===== src/rtl/add_sub_serial.sv =====
// Multi-cycle two's-complement adder/subtractor: DIGIT bits per clock, LSB first,
// one-cycle done pulse with registered Result and C/V/Z/N flags.
module add_sub_serial #(
    parameter int WIDTH = 8,
    parameter int DIGIT = 1
) (
    input  logic             clk,
    input  logic             reset,
    input  logic             start,
    input  logic [WIDTH-1:0] A,
    input  logic [WIDTH-1:0] B,
    input  logic             Subtract,
    output logic             busy,
    output logic             done,
    output logic [WIDTH-1:0] Result,
    output logic             Carry,
    output logic             Overflow,
    output logic             Zero,
    output logic             Negative
);

    localparam int N  = WIDTH / DIGIT;
    localparam int CW = (N > 1) ? $clog2(N) : 1;

    typedef enum logic [1:0] {
        IDLE = 2'd0,
        RUN  = 2'd1,
        DONE = 2'd2
    } state_t;

    state_t           state_q, state_d;
    logic [WIDTH-1:0] a_sh_q, a_sh_d;
    logic [WIDTH-1:0] b_sh_q, b_sh_d;
    logic [WIDTH-1:0] res_sh_q, res_sh_d;
    logic             carry_q, carry_d;
    logic [CW-1:0]    cnt_q, cnt_d;
    logic             a_msb_q, a_msb_d;
    logic             b_msb_q, b_msb_d;
    logic [WIDTH-1:0] result_q, result_d;
    logic             c_q, c_d;
    logic             v_q, v_d;
    logic             z_q, z_d;
    logic             n_q, n_d;

    // B is inverted at capture; the carry register supplies the +1 for subtraction.
    logic [WIDTH-1:0] b_eff;
    assign b_eff = Subtract ? ~B : B;

    logic [DIGIT:0]   chain;
    logic [DIGIT-1:0] sum_digit;
    assign chain[0] = carry_q;

    genvar gi;
    generate
        for (gi = 0; gi < DIGIT; gi++) begin : g_digit_adder
            assign sum_digit[gi] = a_sh_q[gi] ^ b_sh_q[gi] ^ chain[gi];
            assign chain[gi+1]   = (a_sh_q[gi] & b_sh_q[gi])
                                 | (chain[gi] & (a_sh_q[gi] ^ b_sh_q[gi]));
        end
    endgenerate

    // Concatenating before slicing keeps the shift legal even when DIGIT == WIDTH.
    logic [WIDTH+DIGIT-1:0] res_cat;
    logic [WIDTH-1:0]       res_step;
    assign res_cat  = {sum_digit, res_sh_q};
    assign res_step = res_cat[WIDTH+DIGIT-1:DIGIT];

    logic last_step;
    logic accept;
    assign last_step = (cnt_q == CW'(N - 1));
    assign accept    = start && (state_q != RUN);

    always_comb begin
        state_d  = state_q;
        a_sh_d   = a_sh_q;
        b_sh_d   = b_sh_q;
        res_sh_d = res_sh_q;
        carry_d  = carry_q;
        cnt_d    = cnt_q;
        a_msb_d  = a_msb_q;
        b_msb_d  = b_msb_q;
        result_d = result_q;
        c_d      = c_q;
        v_d      = v_q;
        z_d      = z_q;
        n_d      = n_q;

        case (state_q)
            RUN: begin
                res_sh_d = res_step;
                carry_d  = chain[DIGIT];
                a_sh_d   = a_sh_q >> DIGIT;
                b_sh_d   = b_sh_q >> DIGIT;
                cnt_d    = cnt_q + CW'(1);
                if (last_step) begin
                    state_d  = DONE;
                    result_d = res_step;
                    c_d      = chain[DIGIT];
                    v_d      = (a_msb_q == b_msb_q) && (res_step[WIDTH-1] != a_msb_q);
                    z_d      = (res_step == '0);
                    n_d      = res_step[WIDTH-1];
                end
            end
            DONE:    state_d = IDLE;
            default: state_d = IDLE;
        endcase

        // IDLE and DONE both accept a new request (DONE allows back-to-back).
        if (accept) begin
            state_d  = RUN;
            a_sh_d   = A;
            b_sh_d   = b_eff;
            res_sh_d = '0;
            carry_d  = Subtract;
            cnt_d    = '0;
            a_msb_d  = A[WIDTH-1];
            b_msb_d  = b_eff[WIDTH-1];
        end
    end

    always_ff @(posedge clk) begin
        if (reset) begin
            state_q  <= IDLE;
            a_sh_q   <= '0;
            b_sh_q   <= '0;
            res_sh_q <= '0;
            carry_q  <= 1'b0;
            cnt_q    <= '0;
            a_msb_q  <= 1'b0;
            b_msb_q  <= 1'b0;
            result_q <= '0;
            c_q      <= 1'b0;
            v_q      <= 1'b0;
            z_q      <= 1'b0;
            n_q      <= 1'b0;
        end else begin
            state_q  <= state_d;
            a_sh_q   <= a_sh_d;
            b_sh_q   <= b_sh_d;
            res_sh_q <= res_sh_d;
            carry_q  <= carry_d;
            cnt_q    <= cnt_d;
            a_msb_q  <= a_msb_d;
            b_msb_q  <= b_msb_d;
            result_q <= result_d;
            c_q      <= c_d;
            v_q      <= v_d;
            z_q      <= z_d;
            n_q      <= n_d;
        end
    end

    assign busy     = (state_q == RUN);
    assign done     = (state_q == DONE);
    assign Result   = result_q;
    assign Carry    = c_q;
    assign Overflow = v_q;
    assign Zero     = z_q;
    assign Negative = n_q;

endmodule


===== config.mk =====
export PLATFORM = ihp-sg13g2
export DESIGN_NAME = add_sub_serial
export DESIGN_NICKNAME = d
export VERILOG_FILES = /design/src/rtl/add_sub_serial.sv
export SDC_FILE = /design/constraint.sdc
export NUM_CORES = 1
export LEC_CHECK = 0
export BUFFER_PORTS_ARGS = -buffer_cell sg13g2_buf_4
export CAP_MARGIN = 0
export CORE_ASPECT_RATIO = 0.6
export CORE_MARGIN = 20
export CORE_UTILIZATION = 52
export CTS_BUF_LIST = sg13g2_buf_2 sg13g2_buf_4 sg13g2_buf_8
export DETAILED_ROUTE_END_ITERATION = 7
export HOLD_SLACK_MARGIN = 0.03
export MAX_ROUTING_LAYER = Metal4
export PLACE_DENSITY = 0.8
export SLEW_MARGIN = 20
export SYNTH_ARGS = -nofsm -noshare
export SYNTH_HDL_FRONTEND = slang
export SYNTH_SLANG_ARGS = --single-unit

===== constraint.sdc =====
create_clock -name clk -period 0.8 [get_ports clk]
set_input_delay 0.04 -clock clk [delete_from_list [all_inputs] [get_ports clk]]
set_output_delay 0.04 -clock clk [all_outputs]
set_load 0.02 [all_outputs]

==> reports/results.tsv, run 1 <==
metric	value	unit
number of buffers created by CTS	9	
total number of yosys warnings	1	
max incr delay on CP	0.19	ns
RSZ-0062 raised after global routing	yes	
Worst Setup Path Type	register to register	
Die W	148	µm
Vias/cell	5.38	
# DRC	0	
critical path cell sequence	nand2b_2 > inv_4 > a21oi_1 > buf_4 > buf_1 > nand2_1 > o21ai_1	
Placed Cells	317	
# setup viols final	39	
Worst Hold Class	primary input to register	
die area	0.0156	mm²
CP Launch Type	register	
Ports	34	
nets	358	
n_taps	0	
WP buf/inv	3	
sequential share of the synthesized area	56.1	%
Placed Area	0.00469	mm²
die height	105	µm
first-pass GRT wire length	11200	µm
Site Rows	16	
initial antenna violation count	0	
Pwr Total	4.48	mW
root buf cell	buf_4	
GR Util All Layers	9.11	%
setup tns final	-3.34	ns
Max Cap Viol	0	
DR WL/cell	24.1	µm
post-route ant nets	0	
status	finished with violations	
post-route cell area	0.00545	mm²
critical path peak fanout	5	
Max Buffers Root-to-Sink	2	
PortBufs	33	
Initial Util	56.2	%
area grow syn2layout	48.4	%
worst reg2reg path startpoint	state_q[1]$_SDFFE_PP0P_	
final setup margin	-0.131	ns
fmax	1.07	GHz
Hold Vio Cnt, Final	0	
Post-Syn Instances	217	
FF-to-FF setup slack	-0.13	ns
TritonCTS clock tree	built	
post-synthesis average cell area	16.9	µm²
fin crit share	116	%
maximum vdd drop	7.73	mV
dpl ws	-0.105	ns
WL final	8260	µm
Post-Syn Area	0.00367	mm²
H-tree depth	3	
Critical Path AT	1.03	ns
FF-to-FF End	Overflow$_SDFFE_PP0P_	
clk sinks	42	
vias in the first global route	1828	
drt first-iter violations	82	
Distinct cells, synth	24	
CP Capture Type	register	
Max Slew Vio Count	0	
Hold Path End	b_sh_q[7]$_SDFFE_PP0P_	
Final GP Congestion	0.595	
Clock Latency Late Sink	0.23	ns
failing checks	negative setup slack	
DR vias	1840	
Placeable Area	0.00653	mm²
layout cell share with drive strength beyond 1	32.2	%
post-layout minimum cycle time	0.931	ns
pins over their fanout limit	0	
first-pass iteration count of the detailed router	4	
hold path start	start	
Final Core Density	83.4	%
leakage power	114	nW
fin cells	342	
worst r2r path cells	7	
max_slew headroom	92.7	%
hold depth	4	
skew final	0.00740	ns
# diodes	0	
gr ovfl total	0	
Req. time, crit path	0.90	ns
Worst-Margin Slew	0.183	ns
largest net degree at the start of global routing	9	
#FFs+latches synth	42	
hold_ws	0.0863	ns
CP max stage cell	dfrbpq_1	
DP HPWL	5050	µm
pwr/cell area	822	mW/mm²
Reg clk slew, reported paths	0.05	ns
CP delay by family, top	buffers and inverters	
==> power by group <==
group | internal [mW] | switching (mW) | total [mW]
combinational | 0.314 | 0.270 | 0.584
sequential | 2.93 | 0.0353 | 2.97
clock | 0.436 | 0.490 | 0.926
total | 3.68 | 0.795 | 4.48
==> registers in the layout, summed over array words and instances (netlist names) <==
name and flops:
a_msb_q 1, carry_q 1, res_sh_q 7, Zero 1
b_sh_q 8, cnt_q 3, Result 8, Carry 1
a_sh_q 8, b_msb_q 1, Overflow 1, state_q 2
==> how the worst max path moves through the flow <==
stage	startpoint	to	slack (ns)	depth (start not counted)
floorplan	state_q[1]$_SDFFE_PP0P_	Zero$_SDFFE_PP0P_	-0.06	7
global placement	state_q[1]$_SDFFE_PP0P_	a_sh_q[5]$_SDFFE_PP0P_	-0.08	6
detailed placement	state_q[1]$_SDFFE_PP0P_	Overflow$_SDFFE_PP0P_	-0.10	7
CTS	state_q[1]$_SDFFE_PP0P_	Zero$_SDFFE_PP0P_	-0.12	6
global route	state_q[1]$_SDFFE_PP0P_	Result[4]$_SDFFE_PP0P_	-0.18	7
finish	state_q[1]$_SDFFE_PP0P_	Overflow$_SDFFE_PP0P_	-0.13	7
==> logic make-up after synthesis <==
family	after synthesis	synth area share [%]
XOR/XNOR	13	5.14
AO/OA/AOI/OAI	41	10.6
AND/OR/NAND/NOR	85	18.2
other	1	0.198
multiplexers	9	4.45
flip-flops	42	56.1
buffers and inverters	26	5.29
==> cell usage in the layout (no fill, tap or decap) <==
| cell | n |
|---|---|
| nor2b_2 | 2 |
| inv_1 | 15 |
| nor3_1 | 4 |
| xor2_1 | 2 |
| nor2_2 | 10 |
| tiehi | 42 |
| dfrbpq_1 | 42 |
| a21oi_1 | 14 |
| nor2b_1 | 2 |
| nand3b_1 | 1 |
| buf_4 | 42 |
| buf_8 | 8 |
| nor2_1 | 15 |
| nor4_1 | 1 |
| nand2_1 | 27 |
| mux2_1 | 9 |
| buf_1 | 26 |
| buf_16 | 6 |
| xnor2_1 | 11 |
| dlygate4sd3_1 | 1 |
| nor3_2 | 7 |
| a21o_1 | 1 |
| inv_4 | 2 |
| a21oi_2 | 12 |
| buf_2 | 10 |
| and3_1 | 1 |
| nand2_2 | 9 |
| or2_1 | 1 |
| nand2b_2 | 2 |
| nand3_1 | 3 |
| a22oi_1 | 8 |
| o21ai_1 | 6 |
==> worst min-delay path, cell delays in order <==
cell and delay (ns):
buf_4 0.09, nand2_1 0.06, o21ai_1 0.05, nor3_2 0.04
==> synth_stat cells <==
library cell | n | share of area (%)
buf_1 | 10 | 2.0
inv_1 | 9 | 1.3
nor2b_1 | 4 | 0.99
nor4_1 | 1 | 0.30
tiehi | 1 | 0.20
o21ai_1 | 6 | 1.5
mux2_1 | 9 | 4.4
nand2_1 | 36 | 7.1
nor2_1 | 25 | 4.9
xnor2_1 | 11 | 4.4
a22oi_1 | 8 | 2.4
xor2_1 | 2 | 0.79
and3_1 | 1 | 0.35
a21o_1 | 1 | 0.35
or2_1 | 1 | 0.25
nand2b_1 | 2 | 0.49
buf_2 | 4 | 0.99
nand3_1 | 3 | 0.74
nor3_1 | 11 | 2.7
buf_4 | 1 | 0.40
nand3b_1 | 1 | 0.35
inv_4 | 2 | 0.59
a21oi_1 | 26 | 6.4
dfrbpq_1 | 42 | 56
==> layout make-up <==
cell class	count	area, µm²
repair buffers	84	1240
flip-flops and latches	42	2060
clock inverters	6	32.7
tie cells	42	305
multi-input cells	148	1610
clock buffers	9	131
inverters	11	70.8
fillers	242	1090
==> layer usage <==
| metal | vias to the layer above | part of all wire (%) | global-route usage [%] | wire length [µm] |
|---|---|---|---|---|
| Metal1 | 950 | - | - | - |
| Metal2 | 860 | 54 | 16.1 | 4480 |
| Metal3 | 30 | 43 | 10.7 | 3530 |
| Metal4 | 0 | 2.9 | 0 | 242 |
| Metal5 | - | 0 | - | 0 |
==> repair_timing <==
item	CTS	global route
pin swaps	0	11
setup buffers	4	8
hold endpoints to repair	2	0
resized for setup	8	65
hold buffers	1	0
setup endpoints to repair	40	43
Note: power is estimated with default switching activity, not from simulation.
==> inputs of run 2 (changes only) <==
GPL_TIMING_DRIVEN = 0   (was unset)
==> reports/results.tsv, run 2 (same netlist as run 1, synthesis figures left out) <==
metric	value	unit	change
initial antenna violation count	0		unchanged
final setup margin	-0.347	ns	was -0.131 ns
WP buf/inv	6		was 3
Site Rows	16		unchanged
PortBufs	32		was 33
max_slew headroom	89.0	%	was 92.7%
CP max stage cell	dfrbpq_1		unchanged
area grow syn2layout	56.4	%	was 48.4%
Final GP Congestion	0.595		about the same
Placed Cells	304		was 317
CP Launch Type	register		unchanged
status	finished with violations		unchanged
WL final	11200	µm	was 8260 µm
Hold Vio Cnt, Final	0		unchanged
number of buffers created by CTS	9		unchanged
hold_ws	0.0876	ns	was 0.0863 ns
Vias/cell	6.30		was 5.38
drt first-iter violations	308		was 82
# diodes	0		unchanged
# setup viols final	43		was 39
die area	0.0156	mm²	unchanged
fin crit share	143	%	was 116%
leakage power	115	nW	was 114 nW
first-pass GRT wire length	13300	µm	was 11200 µm
Worst Hold Class	primary input to register		unchanged
most frequent cells in the layout	tiehi, buf_4, dfrbpq_1, buf_1, nand2_1		was dfrbpq_1, tiehi, buf_4, nand2_1, buf_1
pins over their fanout limit	0		unchanged
hold depth	3		was 4
critical path's most frequent cell	buf_1		
GR Util All Layers	10.9	%	was 9.11%
commonest non-fill, non-tap cell in the layout	tiehi		
worst r2r path cells	9		was 7
fin cells	348		was 342
DP HPWL	5270	µm	was 5050 µm
clk sinks	42		unchanged
Critical Path AT	1.26	ns	was 1.03 ns
hold path start	reset		was start
TritonCTS clock tree	built		unchanged
# DRC	0		unchanged
Worst Setup Path Type	register to register		unchanged
critical path cell sequence	nand2b_2 > buf_8 > inv_8 > buf_1 > a21oi_2 > buf_2 > buf_1 > a22oi_1 > inv_1		was nand2b_2 > inv_4 > a21oi_1 > buf_4 > buf_1 > nand2_1 > o21ai_1
H-tree depth	3		unchanged
Req. time, crit path	0.91	ns	was 0.90 ns
Reg clk slew, reported paths	0.05	ns	about the same
Hold Path End	a_sh_q[0]$_SDFFE_PP0P_		was b_sh_q[7]$_SDFFE_PP0P_
skew final	0.0121	ns	was 0.00740 ns
Ports	34		unchanged
Initial Util	56.2	%	unchanged
die height	105	µm	unchanged
worst reg2reg path startpoint	state_q[1]$_SDFFE_PP0P_		unchanged
FF-to-FF End	Result[2]$_SDFFE_PP0P_		was Overflow$_SDFFE_PP0P_
Die W	148	µm	unchanged
vias in the first global route	1980		was 1828
first-pass iteration count of the detailed router	5		was 4
nets	364		was 358
CP delay by family, top	buffers and inverters		unchanged
CP Depth	9		was 7
dpl ws	-0.542	ns	was -0.105 ns
Max Buffers Root-to-Sink	2		unchanged
post-route ant nets	0		unchanged
setup tns final	-10.57	ns	was -3.34 ns
Pwr Total	4.65	mW	was 4.48 mW
gr ovfl total	0		unchanged
DR WL/cell	32.3	µm	was 24.1 µm
Max Slew Vio Count	0		unchanged
max incr delay on CP	0.20	ns	was 0.19 ns
post-layout minimum cycle time	1.15	ns	was 0.931 ns
Final Core Density	87.9	%	was 83.4%
Placed Area	0.00455	mm²	was 0.00469 mm²
largest net degree at the start of global routing	9		unchanged
pwr/cell area	810	mW/mm²	was 822 mW/mm²
n_taps	0		unchanged
layout cell share with drive strength beyond 1	34.2	%	was 32.2%
root buf cell	buf_4		unchanged
fmax	0.872	GHz	was 1.07 GHz
Placeable Area	0.00653	mm²	unchanged
maximum vdd drop	10.7	mV	was 7.73 mV
post-route cell area	0.00574	mm²	was 0.00545 mm²
failing checks	negative setup slack		unchanged
Max Cap Viol	0		unchanged
RSZ-0062 raised after global routing	yes		unchanged
DR vias	2192		was 1840
critical path peak fanout	3		was 5
Clock Latency Late Sink	0.24	ns	was 0.23 ns
CP Capture Type	register		unchanged
Worst-Margin Slew	0.275	ns	was 0.183 ns
FF-to-FF setup slack	-0.35	ns	was -0.13 ns
==> run 2: changes by cell type in the layout (fill, tap and decap cells not counted), moves of 4 or more <==
cell / before / now
dfrbpq_1: 42 / 38
dfrbpq_2: 0 / 4
buf_8: 8 / 19
buf_2: 10 / 3
==> run 2: worst reg2reg max path, stage by stage, from the launching register on <==
cell and delay [ns]:
dfrbpq_1 0.20, nand2b_2 0.12, buf_8 0.09, inv_8 0.03
buf_1 0.08, a21oi_2 0.09, buf_2 0.11, buf_1 0.09
a22oi_1 0.13, inv_1 0.08
==> run 2: how the worst max path moves through the flow <==
stage | endpoint | startpoint | slack, ns
2_1_floorplan | Zero$_SDFFE_PP0P_ | state_q[1]$_SDFFE_PP0P_ | -0.06
3_3_place_gp | Zero$_SDFFE_PP0P_ | state_q[1]$_SDFFE_PP0P_ | -0.21
3_5_place_dp | a_sh_q[2]$_SDFFE_PP0P_ | state_q[1]$_SDFFE_PP0P_ | -0.54
4_1_cts | busy | state_q[1]$_SDFFE_PP0P_ | -0.24
5_1_grt | Result[0]$_SDFFE_PP0P_ | state_q[1]$_SDFFE_PP0P_ | -0.38
6_report | Result[2]$_SDFFE_PP0P_ | state_q[1]$_SDFFE_PP0P_ | -0.35
==> run 2: layout make-up <==
type	count	area, µm²
Sequential cell	42	2060
Inverter	11	78.0
Fill cell	173	791
Multi-Input combinational cell	148	1610
Timing Repair Buffer	76	1270
Buffer	14	245
Clock buffer	9	131
Clock inverter	6	32.7
Tie cell	42	305
==> run 2: where the power goes <==
group	internal, mW	switching, mW	total (mW)
Sequential	2.93	0.0444	2.98
Combinational	0.369	0.339	0.708
Clock	0.437	0.525	0.962
==> run 2: layer usage <==
metal   vias to the layer above  routed length (µm)  track usage, %
Metal4                        0                1320           0.182
Metal3                      186                4530            12.6
Metal5                        -                   0               -
Metal1                      965                   -               -
Metal2                     1041                5380            19.5
==> run 2: what timing repair did <==
item                                   CTS  global route
cloned                                   0             0
pin swaps                                7            13
resized for setup                       57            51
setup endpoints to repair               38            43
setup buffers                           20            10
endpoints found under the hold margin    2             0
hold buffers                             1             0
==> inputs of run 3 (changes only) <==
HOLD_SLACK_MARGIN = 0.15   (was 0.03)
REMOVE_ABC_BUFFERS = 1   (was unset)
==> reports/results.tsv, run 3 (same netlist as run 1, synthesis figures left out) <==
metric	value	unit	change
nets	364		unchanged
RSZ-0062 raised after global routing	yes		unchanged
post-route cell area	0.00545	mm²	was 0.00574 mm²
WL final	8610	µm	was 11200 µm
Clock Latency Late Sink	0.23	ns	was 0.24 ns
sw frac	17.6	%	was 19.6%
Ports	34		unchanged
FF-to-FF setup slack	-0.28	ns	was -0.35 ns
drt first-iter violations	106		was 308
DR vias	1902		was 2192
vias in the first global route	1896		was 1980
CP max stage cell	dfrbpq_1		unchanged
root buf cell	buf_4		unchanged
# setup viols final	41		was 43
DP HPWL	5230	µm	was 5270 µm
area grow syn2layout	48.5	%	was 56.4%
TritonCTS clock tree	built		unchanged
clk sinks	42		unchanged
# diodes	0		unchanged
Combinational Power Share	12.9	%	was 15.2%
# DRC	0		unchanged
CP Launch Type	register		unchanged
layout cell share with drive strength beyond 1	21.3	%	was 34.2%
Site Rows	16		unchanged
gr ovfl total	0		unchanged
Vias/cell	5.47		was 6.30
Max Cap Viol	0		unchanged
skew final	0.00759	ns	was 0.0121 ns
fin crit share	135	%	was 143%
Worst-Margin Slew	0.271	ns	was 0.275 ns
critical path peak fanout	6		was 3
Max Buffers Root-to-Sink	2		unchanged
most frequent cells in the layout	dfrbpq_1, tiehi, buf_4, nand2_1, a21oi_1		was tiehi, buf_4, dfrbpq_1, buf_1, nand2_1
NetSw	787	µW	was 909 µW
status	finished with violations		unchanged
Req. time, crit path	0.91	ns	about the same
DR WL/cell	24.8	µm	was 32.3 µm
pins over their fanout limit	0		unchanged
Reg power frac	66.4	%	was 64.1%
PortBufs	33		was 32
Pint	3.68	mW	was 3.74 mW
Initial Util	56.2	%	unchanged
post-layout minimum cycle time	1.08	ns	was 1.15 ns
failing checks	negative setup slack		unchanged
fmax	0.928	GHz	was 0.872 GHz
maximum vdd drop	8.08	mV	was 10.7 mV
max_slew headroom	89.2	%	was 89.0%
largest net degree at the start of global routing	9		unchanged
number of buffers created by CTS	9		unchanged
critical path's most frequent cell	buf_8		was buf_1
leakage power	121	nW	was 115 nW
Critical Path AT	1.19	ns	was 1.26 ns
die area	0.0156	mm²	unchanged
max incr delay on CP	0.18	ns	was 0.20 ns
Filler cells	219		was 173
first-pass GRT wire length	12500	µm	was 13300 µm
post-route ant nets	0		unchanged
CP delay by family, top	buffers and inverters		unchanged
Hold Vio Cnt, Final	0		unchanged
WP buf/inv	7		was 6
first-pass iteration count of the detailed router	4		was 5
pwr/cell area	819	mW/mm²	was 810 mW/mm²
Die W	148	µm	unchanged
H-tree depth	3		unchanged
Reg clk slew, reported paths	0.05	ns	about the same
Placeable Area	0.00653	mm²	unchanged
Max Slew Vio Count	0		unchanged
Reg area	0.00206	mm²	about the same
CP Capture Type	register		unchanged
power share of the clock group	20.7	%	about the same
Placed Area	0.00448	mm²	was 0.00455 mm²
die height	105	µm	unchanged
Worst Setup Path Type	register to register		unchanged
initial antenna violation count	0		unchanged
Worst Hold Class	primary input to register		unchanged
setup tns final	-7.04	ns	was -10.57 ns
Multi-input gate area	0.00147	mm²	was 0.00161 mm²
n_taps	0		unchanged
GR Util All Layers	10.0	%	was 10.9%
Final GP Congestion	0.588		was 0.595
critical path cell sequence	nand2b_1 > buf_8 > buf_16 > inv_8 > nand3b_1 > inv_4 > buf_8 > buf_1 > a22oi_1 > inv_1		was nand2b_2 > buf_8 > inv_8 > buf_1 > a21oi_2 > buf_2 > buf_1 > a22oi_1 > inv_1
final setup margin	-0.277	ns	was -0.347 ns
==> run 3: cell types whose count changed in the layout (fill, tap and decap cells not counted), moves of 7 or more <==
cell / change
buf_8: -7
a21oi_1: +8
dlygate4sd3_1: +19
nand2_2: -7
nand2_1: +7
a21oi_2: -8
buf_1: -8
==> run 3: power groups by stage <==
stage	logic [mW]	registers, mW	clock network, mW
6_report	0.578	2.96	0.925
4_1_cts	0.502	2.96	0.921
5_1_grt	0.624	2.97	1.01
3_5_place_dp	0.358	3.00	0
2_1_floorplan	0.205	2.99	0
3_3_place_gp	0.324	2.99	0
==> run 3: worst paths after layout <==
check                           end  depth (start not counted)                     from
max          Result[5]$_SDFFE_PP0P_                         10  state_q[1]$_SDFFE_PP0P_
min reg2reg  b_sh_q[5]$_SDFFE_PP0P_                          2   b_sh_q[6]$_SDFFE_PP0P_
min            a_msb_q$_SDFFE_PP0P_                          4                    reset
max reg2reg  Result[5]$_SDFFE_PP0P_                         10  state_q[1]$_SDFFE_PP0P_
==> run 3: worst register-to-register path: stages, from the launching register on <==
cell      delay, ns
dfrbpq_1       0.18
nand2b_1       0.11
buf_8          0.10
buf_16         0.08
inv_8          0.03
nand3b_1       0.15
inv_4          0.05
buf_8          0.08
buf_1          0.07
a22oi_1        0.09
inv_1          0.04
==> run 3: cell type report <==
| type | count | share of cell area, % |
|---|---|---|
| Timing Repair Buffer | 90 | 25.3 |
| Sequential cell | 42 | 37.7 |
| Inverter | 11 | 1.43 |
| Clock buffer | 9 | 2.40 |
| Clock inverter | 6 | 0.599 |
| Multi-Input combinational cell | 148 | 27.0 |
| Tie cell | 42 | 5.59 |
==> run 3: what timing repair did <==
action	in CTS	in global routing
setup endpoints to repair	43	44
gates resized for setup	37	20
pin swaps	5	5
gates cloned	0	0
hold endpoints to repair	18	0
hold buffers	20	0
setup buffers	14	8
==> run 3: through the flow <==
stage	cells	hold WS, ns	utilization [%]	worst slack [ns]	power [mW]
floorplan	243	0.0927	-	-0.617	3.19
global placement	276	0.224	66.2	-1.17	3.32
detailed placement	298	0.201	68.6	-0.782	3.36
CTS	344	0.206	80.7	-0.259	4.38
global route	348	0.310	83.5	-0.344	4.60
finish	348	0.288	83.5	-0.277	4.47
==> run 3: metal layers <==
layer | routed length, µm | global-route usage, %
Metal5 | 0 | -
Metal4 | 280 | 0.274
Metal3 | 3460 | 10.1
Metal2 | 4870 | 19.7
